$ cat src/rtl/elevator_pkg.sv
// rtl/elevator_pkg.sv - shared timebase constants for the elevator controller
package elevator_pkg;

  localparam int unsigned CLK_FREQ_HZ = 50000000;

  localparam logic MODE_TRAVEL = 1'b0;
  localparam logic MODE_DOOR   = 1'b1;

  // One floor per second of travel, two seconds of door dwell at 50 MHz
  localparam int unsigned TRAVEL_CYCLES_DEF = 50000000;
  localparam int unsigned DOOR_CYCLES_DEF   = 100000000;
  localparam int unsigned DIV_W_DEF         = 27;

endpackage

$ cat src/rtl/elevator_tick_gen_rise_detect.sv
// rtl/elevator_tick_gen_rise_detect.sv - per-bit rising-edge detector for floor sensors
module rise_detect #(
  parameter int unsigned W = 3
) (
  input  logic         i_clk,
  input  logic         i_rst,
  input  logic [W-1:0] i_d,
  output logic [W-1:0] o_rise
);

  logic [W-1:0] r_q;

  always_ff @(posedge i_clk) begin
    if (i_rst) begin
      r_q <= '0;
    end else begin
      r_q <= i_d;
    end
  end

  // Combinational so a restart acts in the same cycle the sensor rises
  assign o_rise = i_d & ~r_q;

endmodule

$ cat src/rtl/elevator_tick_gen.sv
// rtl/elevator_tick_gen.sv - mode-selectable tick/square-wave timebase with floor restart
module elevator_tick_gen
  import elevator_pkg::*;
#(
  parameter int unsigned CLK_FREQ      = CLK_FREQ_HZ,
  parameter int unsigned TRAVEL_CYCLES = TRAVEL_CYCLES_DEF,
  parameter int unsigned DOOR_CYCLES   = DOOR_CYCLES_DEF,
  parameter int unsigned DIV_W         = DIV_W_DEF,
  parameter int unsigned N_FLOORS      = 3,
  parameter int unsigned CNT_W         = 4
) (
  input  logic                clk_50,
  input  logic                rst,
  input  logic                enable,
  input  logic                mode,
  input  logic [N_FLOORS-1:0] floor_hit,
  output logic                tick,
  output logic                sq,
  output logic [CNT_W-1:0]    tick_count,
  output logic                busy
);

  localparam longint unsigned LP_DIV_MAX = (64'd1 << DIV_W) - 64'd1;
  localparam logic [DIV_W-1:0] LP_TRAVEL = DIV_W'(TRAVEL_CYCLES);
  localparam logic [DIV_W-1:0] LP_DOOR   = DIV_W'(DOOR_CYCLES);

  if (CLK_FREQ == 0) begin : g_bad_clk
    $error("elevator_tick_gen: CLK_FREQ must be non-zero");
  end
  if (TRAVEL_CYCLES < 2 || DOOR_CYCLES < 2) begin : g_bad_period
    $error("elevator_tick_gen: TRAVEL_CYCLES and DOOR_CYCLES must be >= 2");
  end
  if (longint'(TRAVEL_CYCLES) > LP_DIV_MAX || longint'(DOOR_CYCLES) > LP_DIV_MAX) begin : g_bad_width
    $error("elevator_tick_gen: period does not fit in DIV_W bits");
  end

  logic [DIV_W-1:0]    r_div_cnt;
  logic                r_tick;
  logic                r_sq;
  logic [CNT_W-1:0]    r_tick_count;
  logic [N_FLOORS-1:0] w_rise;
  logic                w_restart;
  logic [DIV_W-1:0]    w_period;
  logic                w_terminal;

  rise_detect #(.W(N_FLOORS)) u_rise_detect (
    .i_clk  (clk_50),
    .i_rst  (rst),
    .i_d    (floor_hit),
    .o_rise (w_rise)
  );

  assign w_restart = |w_rise;
  assign w_period  = (mode == MODE_DOOR) ? LP_DOOR : LP_TRAVEL;
  // >= rather than == so a mid-period switch to a shorter period ticks instead of wrapping
  assign w_terminal = (r_div_cnt >= (w_period - DIV_W'(1)));

  always_ff @(posedge clk_50) begin
    if (rst) begin
      r_div_cnt    <= '0;
      r_tick       <= 1'b0;
      r_sq         <= 1'b0;
      r_tick_count <= '0;
    end else if (w_restart) begin
      r_div_cnt    <= '0;
      r_tick       <= 1'b0;
      r_sq         <= 1'b0;
      r_tick_count <= '0;
    end else if (!enable) begin
      r_div_cnt <= '0;
      r_tick    <= 1'b0;
    end else if (w_terminal) begin
      r_div_cnt <= '0;
      r_tick    <= 1'b1;
      r_sq      <= ~r_sq;
      if (r_tick_count != {CNT_W{1'b1}}) begin
        r_tick_count <= r_tick_count + CNT_W'(1);
      end
    end else begin
      r_div_cnt <= r_div_cnt + DIV_W'(1);
      r_tick    <= 1'b0;
    end
  end

  assign tick       = r_tick;
  assign sq         = r_sq;
  assign tick_count = r_tick_count;
  assign busy       = enable & (r_div_cnt != '0);

endmodule
$ cat config.mk
export PLATFORM = ihp-sg13g2
export DESIGN_NAME = elevator_tick_gen
export DESIGN_NICKNAME = d
export VERILOG_FILES = /design/src/rtl/elevator_pkg.sv /design/src/rtl/elevator_tick_gen_rise_detect.sv /design/src/rtl/elevator_tick_gen.sv
export SDC_FILE = /design/constraint.sdc
export NUM_CORES = 1
export LEC_CHECK = 0
export BUFFER_PORTS_ARGS = -buffer_cell sg13g2_buf_2
export CAP_MARGIN = 20
export CELL_PAD_IN_SITES_DETAIL_PLACEMENT = 0
export CELL_PAD_IN_SITES_GLOBAL_PLACEMENT = 2
export CORE_UTILIZATION = 30
export CTS_CLUSTER_SIZE = 8
export DETAILED_ROUTE_END_ITERATION = 6
export PLACE_DENSITY_LB_ADDON = 0.1
export SKIP_LAST_GASP = 1
export SLEW_MARGIN = 20
export SYNTH_ARGS = -nofsm -noshare
export SYNTH_HDL_FRONTEND = slang
export SYNTH_HIERARCHICAL = 1
export SYNTH_SLANG_ARGS = --single-unit
$ cat constraint.sdc
create_clock -name clk_50 -period 1.22 [get_ports clk_50]
set_input_delay 0.244 -clock clk_50 [delete_from_list [all_inputs] [get_ports clk_50]]
set_output_delay 0.244 -clock clk_50 [all_outputs]
set_load 0.005 [all_outputs]
==> results.md <==
- Die height: approximately 140 um
- Cells after DPL: between 300 and 400
- Placement-stage cell area: ~4300 um2
- WHS Endpoint: u_rise_detect/r_q[1]$_SDFF_PP0_
- GRT Residual Overflow: 0
- Critical Path RT: 0.98 ns
- Worst min-delay path class: primary input to register
- Setup ws final: -0.202 ns
- Die X-Extent: approximately 140 um
- Routed vias/inst: ~5.0
- Post-Route WL: roughly 6000 um
- DRC Markers: 0
- Delay-heaviest family, CP: simple AND/OR/NAND/NOR gates
- Commonest non-fill, non-tap cell in the layout: buf_1
- Seq cells post-synth: 36
- Die Area: 20400 um2
- Largest net degree at the start of global routing: 9
- CTS root buffer: buf_4
- Post-DRT Antenna Nets: 0
- H-tree depth: 3
- DP Wirelength: 4590 um
- Diode count: 0
- Skew-Pair Late Insertion Delay: ~0.23 ns
- Critical Path AT: around 1.2 ns
- Minimum clock period: between 1 and 1.5 ns
- Leak Pwr: approximately 430 nW
- Final hold vios: 0
- Buffers added on ports: 13
- Worst Hold Slack: 0.147 ns
- Peak supply drop: between 3000 and 4000 uV
- Fmax: ~0.7 GHz
- Cell depth of the worst hold path: 2
- Setup Skew: 0.00221 ns
- Cell Chain, Critical Path: or4_1 -> nor3_2 -> buf_1 -> nand4_1 -> o21ai_1 -> inv_1 -> buf_2
- Status: finished, violations left
- Tot GR Track Use: 0.0443
- Slew Limit Fails: 0
- NumNets Final: 340
- Sequential share of the synthesized area: 0.505
- Worst Path Buf+Inv: 3
- Drt wl/cell: approximately 18 um
- Pwr dens: ~490 nW/um2
- Vias post-DR: ~1700
- Deepest clock path buffer count: 2
- Critical path endpoint category: primary output
- DR iter-0 viols: 69
- Clk sinks: 36
- HP Start: rst
- Slew headroom: 0.920
- Worst stage delay on the critical path: about 0.23 ns
- Startpoint types: register
- CTS tree: done
- R2r setup slk: -0.17 ns
- Cell Rows: 28
- Clock transition at path regs: 0.04 ns
- Area Growth Syn to Fin: 31.8%
- First-pass GRT wire length: 9810 um
- Total of max-cap violations: 0
- Non-Filler Cell Area, Final: approximately 4600 um2
- Synth Warn #: 4
- Syn_area_per_cell: approximately 17 um2
- Ratio of cells with drive above 1 in the final layout: 0.152
- Worst Tran Pin Value: approximately 0.2 ns
- Most frequent cells in the layout: buf_1 (58), tiehi (36), dfrbpq_1 (34), nor2_1 (32), buf_2 (19)
- RR Endpoint: r_div_cnt[6]$_SDFF_PP0_
- Initial antenna violation count: 0
- Tcrit/Tclk final: 1.17
- Post-Syn Area: 3490 um2
- Starting density of the core: 0.307
- CP max FO: 2
- Vias in the first global route: around 1700
- Tapcells: 0
- Slowest CP cell: or4_1
- DR pass1 iterations: 4
- RSZ-0062 raised after global routing: true
- Reg2Reg Depth: 13
- Worst R2R Start: r_div_cnt[3]$_SDFF_PP0_
- Failing checks: negative setup slack
- Final Setup Violations: 34
- CP Class: register to primary output
- Cell Count, Final, Fillers Out: around 340
- Synth Instances: 210
- Setup TNS: -2.71 ns
- Netlist cell types: 32
- Number of buffers created by CTS: 9
- Pins over their fanout limit: 0
- Placer Congestion: between 0.4 and 0.5
- IO Count: 14
- Core area: approximately 11000 um2
layout make-up:
class | count | area [um2]
clock buffers | 9 | 131
clock inverters | 4 | 21.8
fillers | 764 | 6770
inverters | 14 | 76.2
multi-input cells | 152 | 1600
flip-flops and latches | 36 | 1770
tie cells | 36 | 261
repair buffers | 84 | 753
what timing repair did:
action / in CTS / in global routing
resized for setup: 7 / 10
setup buffers: 2 / 12
hold buffers: 0 / 0
gates cloned: 0 / 0
setup endpoints to repair: 34 / 34
pin swaps: 16 / 20
registers in the layout, summed over array words and instances, names as in the netlist:
name / count
u_rise_detect/r_q: 3
r_div_cnt: 27
tick_count: 4
tick: 1
sq: 1
synthesized netlist by cell type:
library cell / instances / area share
nand4_1: 6 / 0.019
a21o_1: 3 / 0.011
and3_1: 1 / 0.0036
nor3_1: 4 / 0.010
o21ai_1: 10 / 0.026
buf_2: 1 / 0.0026
nand2_1: 11 / 0.023
xnor2_1: 11 / 0.046
or4_1: 2 / 0.0083
nand3_1: 11 / 0.029
or3_1: 1 / 0.0036
nand3b_1: 1 / 0.0036
nor4_1: 6 / 0.019
and4_1: 2 / 0.0083
a21oi_2: 1 / 0.0042
and4_2: 1 / 0.0047
xor2_1: 14 / 0.058
nor2b_1: 10 / 0.026
dfrbpq_1: 36 / 0.50
buf_1: 1 / 0.0021
inv_1: 14 / 0.022
nor3_2: 1 / 0.0047
buf_4: 2 / 0.0083
and2_1: 5 / 0.013
nor2_1: 34 / 0.071
or2_1: 2 / 0.0052
a21oi_1: 6 / 0.016
nand2b_1: 3 / 0.0078
buf_8: 2 / 0.013
a221oi_1: 5 / 0.021
nor2_2: 1 / 0.0031
tiehi: 2 / 0.0042
worst max-delay path by stage:
stage	start	to	slack [ns]	cells past startpoint
detailed placement	mode	tick_count[1]$_SDFFE_PP0P_	-0.19	9
global placement	mode	tick_count[0]$_SDFFE_PP0P_	-0.17	9
CTS	r_div_cnt[10]$_SDFF_PP0_	busy	-0.30	7
finish	r_div_cnt[10]$_SDFF_PP0_	busy	-0.20	7
global route	r_div_cnt[10]$_SDFF_PP0_	busy	-0.36	7
floorplan	r_div_cnt[0]$_SDFF_PP0_	r_div_cnt[20]$_SDFF_PP0_	0.003	8
power breakdown:
part,switching (mW),internal (mW),total (mW)
clock network,0.295,0.280,0.575
registers,0.00109,1.60,1.60
logic,0.0352,0.0271,0.0624
kinds of logic after synthesis:
family	Yosys count	share of synthesized area
AND/OR/NAND/NOR	102	0.262
flip-flops	36	0.505
AO/OA/AOI/OAI	25	0.0774
XOR/XNOR	25	0.104
buffers and inverters	20	0.0483
other	2	0.00415
routing by layer:
metal	share of wire	up-vias	routed length, um	GRT usage
Metal2	0.55	706	3390	0.108
Metal4	0.0096	0	59	0
Metal5	0	-	0	0
Metal3	0.44	14	2690	0.0735
Metal1	-	950	-	-
per-stage QoR:
stage          setup WS, ns  power, mW   util
6_report             -0.202       2.24  0.405
2_1_floorplan       0.00278       1.66      -
3_3_place_gp         -0.168       1.68  0.375
5_1_grt              -0.363       2.34  0.405
4_1_cts              -0.298       2.27  0.394
3_5_place_dp         -0.190       1.68  0.375
(Power assumes the default switching activity.)
